==> src/rtl/win3x3_seq_ctrl.sv <==
// Sequencer for the 3x3 neighbourhood stage: tracks input raster position, drives line-buffer
// writes, appends the bottom-pad flush and emits one registered window strobe per output pixel.
module win3x3_seq_ctrl #(
    parameter int WIDTH  = 640,
    parameter int HEIGHT = 480,
    parameter int XW     = $clog2(WIDTH + 1),
    parameter int YW     = $clog2(HEIGHT + 2)
) (
    input  logic          clk,
    input  logic          rst_n,
    input  logic          in_valid,
    input  logic          in_sof,
    output logic          in_ready,
    output logic          lb_wen,
    output logic          pad_beat,
    output logic          win_valid,
    output logic [XW-1:0] win_cx,
    output logic [YW-1:0] win_cy,
    output logic          edge_t,
    output logic          edge_b,
    output logic          edge_l,
    output logic          edge_r,
    output logic          win_sof,
    output logic          win_eof,
    output logic          frame_err,
    output logic          busy
);

    // state | meaning
    // IDLE  | waiting for an in_sof pixel; other pixels are dropped
    // RUN   | accepting the frame, one line-buffer beat per accepted pixel
    // FLUSH | WIDTH+1 pad beats (row HEIGHT, then (0,HEIGHT+1)) to drain the bottom windows
    typedef enum logic [1:0] {
        IDLE  = 2'd0,
        RUN   = 2'd1,
        FLUSH = 2'd2
    } state_t;

    localparam logic [XW-1:0] COL_LAST   = XW'(WIDTH - 1);
    localparam logic [YW-1:0] ROW_LAST   = YW'(HEIGHT - 1);
    localparam logic [XW-1:0] FLUSH_LOAD = XW'(WIDTH);

    state_t        state, state_nxt;
    logic [XW-1:0] col, col_nxt;
    logic [YW-1:0] row, row_nxt;
    logic [XW-1:0] flush_cnt, flush_nxt;
    logic [XW-1:0] beat_c;
    logic [YW-1:0] beat_r;
    logic          beat;
    logic          restart;
    logic          last_flush;

    always_ff @(posedge clk or negedge rst_n) begin
        if (!rst_n) begin
            state     <= IDLE;
            col       <= '0;
            row       <= '0;
            flush_cnt <= '0;
        end else begin
            state     <= state_nxt;
            col       <= col_nxt;
            row       <= row_nxt;
            flush_cnt <= flush_nxt;
        end
    end

    always_comb begin
        state_nxt  = state;
        flush_nxt  = flush_cnt;
        in_ready   = 1'b1;
        beat       = 1'b0;
        pad_beat   = 1'b0;
        frame_err  = 1'b0;
        restart    = 1'b0;
        last_flush = 1'b0;
        beat_c     = col;
        beat_r     = row;
        case (state)
            IDLE: begin
                if (in_valid && in_sof) begin
                    beat      = 1'b1;
                    restart   = 1'b1;
                    state_nxt = RUN;
                end
            end
            RUN: begin
                if (in_valid) begin
                    beat = 1'b1;
                    // a restart wins over FLUSH entry on the final pixel
                    if (in_sof) begin
                        restart   = 1'b1;
                        frame_err = 1'b1;
                    end else if (col == COL_LAST && row == ROW_LAST) begin
                        state_nxt = FLUSH;
                        flush_nxt = FLUSH_LOAD;
                    end
                end
            end
            FLUSH: begin
                in_ready = 1'b0;
                beat     = 1'b1;
                pad_beat = 1'b1;
                if (flush_cnt == '0) begin
                    last_flush = 1'b1;
                    state_nxt  = IDLE;
                end else begin
                    flush_nxt = flush_cnt - XW'(1);
                end
            end
            default: state_nxt = IDLE;
        endcase
        if (restart) begin
            beat_c = '0;
            beat_r = '0;
        end
    end

    always_comb begin
        col_nxt = col;
        row_nxt = row;
        if (beat) begin
            if (last_flush) begin
                col_nxt = '0;
                row_nxt = '0;
            end else if (beat_c == COL_LAST) begin
                col_nxt = '0;
                row_nxt = beat_r + YW'(1);
            end else begin
                col_nxt = beat_c + XW'(1);
                row_nxt = beat_r;
            end
        end
    end

    // Window lags its beat by one cycle to line up with line-buffer read data.
    always_ff @(posedge clk or negedge rst_n) begin
        if (!rst_n) begin
            win_valid <= 1'b0;
            win_cx    <= '0;
            win_cy    <= '0;
        end else begin
            win_valid <= 1'b0;
            if (beat) begin
                if (beat_c != '0 && beat_r != '0) begin
                    win_valid <= 1'b1;
                    win_cx    <= beat_c - XW'(1);
                    win_cy    <= beat_r - YW'(1);
                end else if (beat_c == '0 && beat_r >= YW'(2)) begin
                    win_valid <= 1'b1;
                    win_cx    <= COL_LAST;
                    win_cy    <= beat_r - YW'(2);
                end
            end
        end
    end

    assign lb_wen  = beat;
    assign busy    = (state != IDLE);
    assign edge_t  = win_valid && (win_cy == '0);
    assign edge_b  = win_valid && (win_cy == ROW_LAST);
    assign edge_l  = win_valid && (win_cx == '0);
    assign edge_r  = win_valid && (win_cx == COL_LAST);
    assign win_sof = edge_t && edge_l;
    assign win_eof = edge_b && edge_r;

endmodule

==> config.mk <==
export PLATFORM = ihp-sg13g2
export DESIGN_NAME = win3x3_seq_ctrl
export DESIGN_NICKNAME = d
export VERILOG_FILES = /design/src/rtl/win3x3_seq_ctrl.sv
export SDC_FILE = /design/constraint.sdc
export NUM_CORES = 1
export LEC_CHECK = 0
export ABC_AREA = 1
export ABC_CLOCK_PERIOD_IN_PS = 1800
export BUFFER_PORTS_ARGS = -buffer_cell sg13g2_buf_2
export CAP_MARGIN = 15
export CELL_PAD_IN_SITES_DETAIL_PLACEMENT = 1
export CELL_PAD_IN_SITES_GLOBAL_PLACEMENT = 2
export CORE_ASPECT_RATIO = 1.4
export CORE_UTILIZATION = 35
export DETAILED_ROUTE_END_ITERATION = 7
export GPL_TIMING_DRIVEN = 0
export HOLD_SLACK_MARGIN = 0.1
export PLACE_DENSITY_LB_ADDON = 0.15
export SYNTH_ARGS = -nofsm -noshare
export SYNTH_HDL_FRONTEND = slang
export SYNTH_SLANG_ARGS = --single-unit
==> constraint.sdc <==
create_clock -name clk -period 1.8 [get_ports clk]
set_input_delay 0.27 -clock clk [delete_from_list [all_inputs] [get_ports clk]]
set_output_delay 0.27 -clock clk [all_outputs]
set_load 0.1 [all_outputs]
==> results of run 1 <==
logic make-up (layout without fill, tap and decap cells):
kind of cell / Yosys count / in the layout
xor gates and xnor gates: 5 / 5
and+or+nand+nor: 246 / 246
DFF: 51 / 51
AOI/OAI and AO/OA: 52 / 52
buffers and inverters: 71 / 186
state kept, by name (all words and copies together), names as in the netlist:
signal     flops
row            9
win_cx        10
win_cy         9
col           10
state          2
flush_cnt     10
win_valid      1
per-layer routing:
layer	part of all wire (%)	track usage (%)	vias to the layer above	wire (um)
Metal4	3.1	0	0	396
Metal2	58	19.6	1367	7510
Metal3	39	9.82	36	5040
Metal5	0	0	-	0
Metal1	-	-	1627	-
area by class of cell:
cell class                      count  area [um2]  area share (%)
Multi-Input combinational cell    303        2730            39.9
Clock buffer                       11         227            3.32
Sequential cell                    51        2530            37.0
Inverter                           63         367            5.36
Buffer                              8        94.3            1.38
Timing Repair Buffer               99         867            12.7
Clock inverter                      5        27.2           0.398
path summary, 6_finish.rpt:
check	from	to	slack [ps]	depth (start not counted)
max	state[1]	win_cx[2]	130	16
min	flush_cnt[2]	flush_cnt[2]	290	2
max reg2reg	state[1]	win_cx[2]	130	16
min reg2reg	flush_cnt[2]	flush_cnt[2]	290	2
max in group asynchronous	rst_n	win_cy[6]	1050	3
min in group asynchronous	rst_n	col[5]	560	3
cell usage in the layout, fill, tap and decap left out, drive strengths merged, types with 8 or more instances in the layout:
cell / instances
nand2: 124
buf: 118
inv: 68
dfrbpq: 51
nor2: 46
o21ai: 37
nand3: 33
a21oi: 13
nand4: 10
nor3: 8
power by group:
group          total [W]  internal [W]  switching (W)
logic          0.0000244    0.00000525      0.0000191
clock network   0.000702      0.000389       0.000312
registers        0.00142       0.00142              0
per-stage QoR:
stage | area (um2) | hold WS [ps] | setup slack, ps
2_1_floorplan | 5600 | 265 | -362
3_3_place_gp | 5910 | 278 | -348
3_5_place_dp | 6050 | 283 | -755
4_1_cts | 6640 | 293 | 5.55
5_1_grt | 6840 | 310 | -0.231
6_report | 6840 | 288 | 134
worst reg2reg max path, stage delays in order, from the launching register on:
cell and delay [ps]:
dfrbpq_2 190, inv_4 40, nand3_1 100, buf_8 110, nand2_2 50, nand4_1 160
nor3_2 110, nand3_1 130, buf_1 100, nand2_2 30, nand3_1 100, nand2_2 70
buf_8 90, buf_8 80, buf_8 80, nand2_2 50, nand2_1 30
what timing repair did:
item / in CTS / in global routing
pin swaps: 12 / 18
gates resized for setup: 21 / 26
setup buffers: 33 / 16
hold buffers: 0 / 0
endpoints found under the setup margin: 40 / 43
==> summary.txt, run 1 <==
===========================================================================================
Die Y-Extent .................................................................       184 um
Overall power consumption ....................................................    0.00215 W
Routed length per instance ...................................................      24.0 um
Max-fanout violation count ...................................................            0
Multiplexer area fraction after synthesis ....................................           0%
Slowest cell delay on critical path ..........................................       190 ps
Weighted congestion reported at the end of routability-driven placement ......        0.462
Number of max-cap violations .................................................            0
CTS HTree Levels .............................................................            3
Std-Cell Rows ................................................................           38
Half-perimeter wire length after placement ...................................      9960 um
Mean number of vias per cell .................................................         5.61
Final worst-path cycle share .................................................        92.5%
Cell area after technology mapping ...........................................     5530 um2
Tightest Hold Check Type ..................................................... flip-flop to flip-flop
Sequential cell area fraction in the yosys report ............................        45.1%
CTS tree .....................................................................         done
Ratio of cells with drive above 1 in the final layout ........................        24.8%
Leak Pwr .....................................................................       506 nW
Die span in x ................................................................       141 um
Worst Clk Skew ...............................................................      4.31 ps
Post-Syn Area per Cell .......................................................     13.0 um2
Cells taking the most area after synthesis ................................... dfrbpq_1 (45%), nand2_1 (14%), o21ai_1 (6.1%), nor2_1 (6.0%), inv_1 (5.9%)
Mapped Nets ..................................................................          429
Global-route wire length before repair .......................................     20500 um
Transition time at the pin with the least slew margin ........................       266 ps
Compound-Gate Fraction of Synth Area .........................................        8.75%
Clock buffer count from CTS ..................................................            9
Overall via count from detail_route ..........................................         3030
Pwr/cell area ................................................................   314 nW/um2
Number of design-rule violations left by the first detailed-router iteration .          105
Pin count of the biggest net entering global routing .........................            9
Result of the run ............................................................    completed
Final Routed Wirelength ......................................................     12900 um
Top-level port count .........................................................           35
Largest family of logic cells by synthesized area ............................ simple AND/OR/NAND/NOR gates
Hold Violations, Final .......................................................            0
Placeable core region ........................................................    15200 um2
Buffer levels on the longest clock path ......................................            2
Cell at the root of the clock tree ...........................................        buf_8
Clock latency of the later-clocked register in the worst-skew pair ...........       180 ps
Share of the synthesized area in the top cell type ...........................        45.1%
Post-layout min period .......................................................      1670 ps
Area enclosed by the die boundary ............................................    26000 um2
Category of the worst setup path capture point ...............................    flip-flop
Port bufs ....................................................................           34
Clock slew seen by the registers of the worst setup and hold paths ...........        40 ps
Simple-gate area share of the yosys netlist ..................................        36.9%
Data required time at the worst endpoint .....................................      1860 ps
Most used flip-flop cell after synthesis .....................................     dfrbpq_1
Antenna-violating nets left ..................................................            0
Number of tap instances ......................................................            0
Combined global-route utilization of all metal layers ........................        7.09%
Worst setup path class ....................................................... flip-flop to flip-flop
Number of nets at the end of the flow ........................................          539
Starting density of the core .................................................        36.5%
Flop and latch count out of synthesis ........................................           51
Post-Layout Cell Count .......................................................          540
Final-report setup violation count ...........................................            0
Diodes inserted ..............................................................            0
Cells along the critical path ................................................ inv_4 -> nand3_1 -> buf_8 -> nand2_2 -> nand4_1 -> nor3_2 -> nand3_1 -> buf_1 -> nand2_2 -> nand3_1 -> nand2_2 -> buf_8 -> buf_8 -> buf_8 -> nand2_2 -> nand2_1
Max VDD drop .................................................................     13500 uV
Number of antenna violations at the first check in global routing ............            0
Sinks on the clock net .......................................................           51
Cell with the largest stage delay on the worst path ..........................     dfrbpq_2
Vias in the first global route ...............................................         3209
Syn. warnings ................................................................            1
Sum of negative setup slack ..................................................         0 ps
Critical path startpoint category ............................................    flip-flop
XOR/XNOR Fraction of Synth Area ..............................................        1.31%
Remaining DRCs ...............................................................            0
Upper clock frequency limit ..................................................      600 MHz
Worst relative slew slack ....................................................        89.4%
Synthesized instance count ...................................................          425
Dpl cells ....................................................................          478
Remaining global-route overflow ..............................................            0
Top fanout value on the critical path ........................................            8
Buf/Inv on CP ................................................................            6
Number of fillers in the final layout ........................................         1132
1st-pass router iterations ...................................................            4
Util after Layout ............................................................        45.1%
Synth top cells by count ..................................................... nand2_1 (109), inv_1 (60), dfrbpq_1 (51)
Most used standard cell by instance count after synthesis ....................      nand2_1
Final count of pins violating max slew .......................................            0
Largest area contributor in the netlist ......................................     dfrbpq_1
Number of distinct library cells after synthesis .............................           29
Family with the most delay on the worst path ................................. simple AND/OR/NAND/NOR gates
Crit path DAT ................................................................      1730 ps
Area grow syn2layout .........................................................        23.6%
===========================================================================================
Power figures use the tool's default switching activity.
==> inputs of run 2 (changes only) <==
--- a/config.mk
+++ b/config.mk
@@ -12,6 +12,7 @@
 export CELL_PAD_IN_SITES_DETAIL_PLACEMENT = 1
 export CELL_PAD_IN_SITES_GLOBAL_PLACEMENT = 2
 export CORE_ASPECT_RATIO = 1.4
+export CORE_MARGIN = 18
 export CORE_UTILIZATION = 35
 export DETAILED_ROUTE_END_ITERATION = 7
 export GPL_TIMING_DRIVEN = 0
==> run 2 against run 1 <==
Effect of this change:
- largest power group unchanged
- largest cell class unchanged
- sequential power is essentially flat
- worst hold slack better by 4.2 ps
- final cell count rose by 2.2%
- non-clock buffer count increased by 12
- combinational power about the same
- global-route usage about the same
==> summary.txt, run 2 (synthesis results as in run 1) <==
===========================================================================================
Area enclosed by the die boundary ............................................    26300 um2
Remaining DRCs ...............................................................            0
Mean number of vias per cell .................................................         5.62
Final-report setup violation count ...........................................            0
Placed instance area .........................................................     6050 um2
Metal2 wire length ...........................................................      7850 um
Setup repair after global routing missed its margin ..........................         true
Util after Layout ............................................................        44.7%
Data required time at the worst endpoint .....................................      1870 ps
Overall power consumption ....................................................    0.00215 W
Routed length per instance ...................................................      24.2 um
CTS tree .....................................................................         done
CTS HTree Levels .............................................................            3
Sinks on the clock net .......................................................           51
Combined global-route utilization of all metal layers ........................        7.06%
Number of tap instances ......................................................            0
Worst relative slew slack ....................................................        89.7%
Non-Filler Cell Area, Final ..................................................     6960 um2
Number of max-cap violations .................................................            0
Max VDD drop .................................................................      7630 uV
Top fanout value on the critical path ........................................            7
Buf/Inv on CP ................................................................            5
Half-perimeter wire length after placement ...................................     10000 um
Starting density of the core .................................................        35.5%
Number of design-rule violations left by the first detailed-router iteration .          112
Pin count of the biggest net entering global routing .........................            9
Antenna-violating nets left ..................................................            0
Result of the run ............................................................    completed
Commonest non-fill, non-tap cells in the layout .............................. nand2_1 (104), buf_1 (69), inv_1 (60)
Upper clock frequency limit ..................................................      592 MHz
Ratio of cells with drive above 1 in the final layout ........................        24.3%
Metal3 wire length ...........................................................      5190 um
Cells along the critical path ................................................ inv_4 -> nor2b_2 -> buf_8 -> nor2_2 -> nor2_2 -> nand3_1 -> nor2_2 -> buf_1 -> buf_1 -> nand4_1 -> nand2_2 -> buf_1 -> xnor2_1 -> nand2_1 -> nand2_1
Family with the most delay on the worst path ................................. simple AND/OR/NAND/NOR gates
Port bufs ....................................................................           34
Routed wire length on Metal4 .................................................       316 um
Worst-case hold slack ........................................................       292 ps
Weighted congestion reported at the end of routability-driven placement ......        0.466
Die Y-Extent .................................................................       185 um
Final worst-path cycle share .................................................        93.8%
Cell at the root of the clock tree ...........................................        buf_8
Pwr/cell area ................................................................   309 nW/um2
Clock buffer count from CTS ..................................................            9
Final Routed Wirelength ......................................................     13300 um
Regs by FF count ............................................................. col (10), flush_cnt (10), win_cx (10)
Clock latency of the later-clocked register in the worst-skew pair ...........       180 ps
Critical path startpoint category ............................................    flip-flop
Buffer levels on the longest clock path ......................................            2
Vias in the first global route ...............................................         3144
Global-route wire length before repair .......................................     20500 um
Clock slew seen by the registers of the worst setup and hold paths ...........        30 ps
Final count of pins violating max slew .......................................            0
Remaining global-route overflow ..............................................            0
Slowest cell delay on critical path ..........................................       200 ps
Top-level port count .........................................................           35
Area grow syn2layout .........................................................        25.7%
Diodes inserted ..............................................................            0
Most common cell after layout, fill and taps aside ...........................      nand2_1
Transition time at the pin with the least slew margin ........................       258 ps
Sum of negative setup slack ..................................................         0 ps
Worst Clk Skew ...............................................................      4.68 ps
Leak Pwr .....................................................................       521 nW
Number of nets at the end of the flow ........................................          551
Slack of the worst reg-to-reg path ...........................................       110 ps
Overall via count from detail_route ..........................................         3103
Number of antenna violations at the first check in global routing ............            0
Placeable core region ........................................................    15600 um2
Max-fanout violation count ...................................................            0
1st-pass router iterations ...................................................            4
Crit path DAT ................................................................      1750 ps
Post-layout min period .......................................................      1690 ps
Die span in x ................................................................       142 um
Tightest Hold Check Type ..................................................... flip-flop to flip-flop
Std-Cell Rows ................................................................           39
Worst setup path class ....................................................... flip-flop to flip-flop
Category of the worst setup path capture point ...............................    flip-flop
Cell with the largest stage delay on the worst path ..........................     dfrbpq_2
Hold Violations, Final .......................................................            0
===========================================================================================
-- run 2: changes by cell type in the layout (fill, tap and decap cells not counted), sizes merged --
cell / change
buf: +12
-- run 2: through the flow --
| stage | setup slack [ps] | instances |
|---|---|---|
| finish | 111 | 552 |
| detailed placement | -721 | 478 |
| global placement | -364 | 459 |
| CTS | 11.4 | 523 |
| floorplan | -362 | 425 |
| global route | -31.9 | 552 |
-- run 2: timing repair --
action                                  CTS  global route
endpoints found under the setup margin   41            45
hold buffers                              0             0
setup buffers                            29            32
pin swaps                                11            20
gates resized for setup                  25            24
-- run 2: metal layers --
layer,vias to the layer above,part of all wire [%],track usage [%]
Metal5,-,0,0
Metal4,0,2.4,0.245
Metal3,32,39,9.75
Metal2,1414,59,19.3
Metal1,1657,-,-
-- run 2: where the power goes --
part | total [W] | internal [W] | switching (W)
sequential | 0.00142 | 0.00142 | 0
combinational | 0.0000246 | 0.00000522 | 0.0000193
clock | 0.000701 | 0.000389 | 0.000311
total | 0.00215 | 0.00182 | 0.000331
-- run 2: path summary, 6_finish.rpt --
kind	to	startpoint	cells after the start
worst max-delay path	win_cy[0]	state[1]	15
worst min-delay path	win_cy[8]	win_cy[8]	2
worst max register to register	win_cy[0]	state[1]	15
worst min register to register	win_cy[8]	win_cy[8]	2
max in group asynchronous	win_cx[5]	rst_n	4
min in group asynchronous	col[4]	rst_n	3
-- run 2: cell type report --
| class | instances | area (um2) |
|---|---|---|
| fillers | 1177 | 8610 |
| multi-input cells | 303 | 2720 |
| flip-flops and latches | 51 | 2530 |
| repair buffers | 112 | 1000 |
| inverters | 63 | 365 |
| clock buffers | 11 | 227 |
| plain buffers | 7 | 87.1 |
| clock inverters | 5 | 27.2 |
-- run 2: tightest hold or removal path, delay by kind of cell, from the launching register on --
family	cells	cell delay, ps
flip-flops	1	190
AND/OR/NAND/NOR	2	70
==> inputs of run 3 (changes only) <==
--- a/config.mk
+++ b/config.mk
@@ -11,7 +11,6 @@
 export CAP_MARGIN = 15
 export CELL_PAD_IN_SITES_DETAIL_PLACEMENT = 1
 export CELL_PAD_IN_SITES_GLOBAL_PLACEMENT = 2
-export CORE_ASPECT_RATIO = 1.4
 export CORE_MARGIN = 18
 export CORE_UTILIZATION = 35
 export DETAILED_ROUTE_END_ITERATION = 7
==> run 3 against run 2 <==
Effect of this change:
- power is 10% lower
- final area down 3.5%
- critical path depth unchanged
- combinational power down 3%
- flip-flop and latch count did not move
- final cell count down 3.8%
- first-iteration DRC count rose by 24%
- count of clock-buffer cells in the layout unchanged
- highest routed layer unchanged
- register-to-register slack better by 20 ps
- critical path type unchanged
- core utilization fell by 1.7 points
==> summary.txt, run 3 (synthesis results as in run 1) <==
===========================================================================================
Result of the run ............................................................    completed
Crit path DAT ................................................................      1790 ps
Upper clock frequency limit ..................................................      600 MHz
Weighted congestion reported at the end of routability-driven placement ......        0.474
Vias in the first global route ...............................................         3249
Transition time at the pin with the least slew margin ........................       268 ps
Number of nets at the end of the flow ........................................          530
Worst Clk Skew ...............................................................      12.3 ps
Regs by FF count ............................................................. col (10), flush_cnt (10), win_cx (10)
Leak Pwr .....................................................................       539 nW
Final worst-path cycle share .................................................        92.5%
Category of the worst setup path capture point ...............................    flip-flop
Pin count of the biggest net entering global routing .........................            9
Overall power consumption ....................................................    0.00192 W
Worst setup path class ....................................................... flip-flop to flip-flop
Number of tap instances ......................................................            0
Number of antenna violations at the first check in global routing ............            0
Ratio of cells with drive above 1 in the final layout ........................        24.9%
Top-level port count .........................................................           35
WP depth .....................................................................           15
Register area ................................................................     2530 um2
Die Y-Extent .................................................................       162 um
Top fanout value on the critical path ........................................            8
Area grow syn2layout .........................................................        21.4%
Cell with the largest stage delay on the worst path ..........................     dfrbpq_2
Number of hold buffers added after CTS .......................................            0
Cell at the root of the clock tree ...........................................        buf_4
Clock buffer count from CTS ..................................................            9
Clock latency of the later-clocked register in the worst-skew pair ...........       240 ps
End of the worst register-to-register path ...................................    win_cx[6]
Remaining DRCs ...............................................................            0
Number of fillers in the final layout ........................................         1161
Metal2 wire length ...........................................................      6780 um
Tightest Hold Check Type ..................................................... flip-flop to flip-flop
Worst-case hold slack ........................................................       296 ps
Crit. Startpoint .............................................................     state[1]
Buf/Inv on CP ................................................................            5
Slack of the worst reg-to-reg path ...........................................       130 ps
Critical path startpoint category ............................................    flip-flop
Slowest cell delay on critical path ..........................................       200 ps
Starting density of the core .................................................        35.4%
Metal3 wire length ...........................................................      5710 um
Port bufs ....................................................................           34
Routed wire length on Metal4 .................................................       270 um
Commonest non-fill, non-tap cells in the layout .............................. nand2_1 (104), inv_1 (60), buf_1 (50)
Sinks on the clock net .......................................................           51
Mean number of vias per cell .................................................         5.76
Overall via count from detail_route ..........................................         3061
Cells along the critical path ................................................ inv_4 -> nand3_1 -> buf_8 -> nand2_2 -> nand4_1 -> nor3_2 -> nand3_1 -> nand2_2 -> nand3_1 -> nand2_2 -> buf_8 -> buf_8 -> buf_8 -> nand2_2 -> nand2_1
Buffer levels on the longest clock path ......................................            2
Pre-CTS worst setup slack ....................................................      -715 ps
Placed instance area .........................................................     6030 um2
Final Routed Wirelength ......................................................     12800 um
Post-layout min period .......................................................      1670 ps
Final-report setup violation count ...........................................            0
Number of design-rule violations left by the first detailed-router iteration .          139
Combined global-route utilization of all metal layers ........................        6.79%
PnR worst setup slack ........................................................       134 ps
CTS tree .....................................................................         done
Worst relative slew slack ....................................................        89.3%
Most common cell after layout, fill and taps aside ...........................      nand2_1
Std-Cell Rows ................................................................           33
Startpoint of the worst register-to-register path ............................     state[1]
Capturing element of the worst setup path ....................................    win_cx[6]
Remaining global-route overflow ..............................................            0
Diodes inserted ..............................................................            0
Max-fanout violation count ...................................................            0
Multi-input combinational cell area ..........................................     2720 um2
Family with the most delay on the worst path ................................. simple AND/OR/NAND/NOR gates
Placeable core region ........................................................    15600 um2
Routed length per instance ...................................................      24.0 um
Non-Filler Cell Area, Final ..................................................     6720 um2
R2R cell count ...............................................................           15
Hold Violations, Final .......................................................            0
CTS HTree Levels .............................................................            3
Global-route wire length before repair .......................................     20400 um
Die span in x ................................................................       162 um
1st-pass router iterations ...................................................            4
Max VDD drop .................................................................      4500 uV
Final count of pins violating max slew .......................................            0
Antenna-violating nets left ..................................................            0
Hold path startpoint ......................................................... flush_cnt[2]
Clock slew seen by the registers of the worst setup and hold paths ...........        50 ps
Number of max-cap violations .................................................            0
Area enclosed by the die boundary ............................................    26200 um2
Pwr/cell area ................................................................   286 nW/um2
Half-perimeter wire length after placement ...................................      9630 um
Data required time at the worst endpoint .....................................      1920 ps
===========================================================================================
==> run 3: metrics by stage <==
stage	utilization (%)	std cells	TNS (ps)
after floorplan	-	425	-468
after global placement	37.8	459	-6540
after detailed placement	38.6	476	-12800
after CTS	41.1	507	0
after global routing	43.0	531	-346
final	43.0	531	0
==> run 3: report_power, final <==
part / internal, W / switching [W]
clock: 0.000206 / 0.000278
sequential: 0.00141 / 0
combinational: 0.00000459 / 0.0000191
==> run 3: how the worst min path moves through the flow <==
stage | cells after the start | slack, ps | end
after floorplan | 2 | 270 | flush_cnt[2]
after CTS | 2 | 300 | flush_cnt[2]
final | 2 | 300 | flush_cnt[2]
after detailed placement | 2 | 280 | flush_cnt[2]
after global routing | 2 | 310 | win_cy[8]
after global placement | 2 | 280 | flush_cnt[2]
==> run 3: worst min-delay path: cells and delay by family (launching register included) <==
family	cells	cell delay, ps
flops	1	180
simple gates	1	40
compound gates	1	40
==> run 3: layout make-up <==
type / count / share of cell area [%]
Buffer: 8 / 1.62
Sequential cell: 51 / 37.7
Clock inverter: 5 / 0.405
Clock buffer: 11 / 2.16
Inverter: 63 / 5.38
Multi-Input combinational cell: 303 / 40.5
Timing Repair Buffer: 90 / 12.2
==> run 3: per-layer routing <==
metal / GRT usage (%) / vias up / share of wire [%]
Metal1: - / 1604 / -
Metal2: 16.9 / 1417 / 53
Metal3: 10.8 / 40 / 45
Metal4: 0.105 / 0 / 2.1
Metal5: 0 / - / 0
==> run 3: what timing repair did <==
action                     4_1_cts  5_1_grt
pin swaps                       10       17
setup buffers                   15       24
resized for setup               21       25
setup endpoints to repair       39       44
gates cloned                     0        0
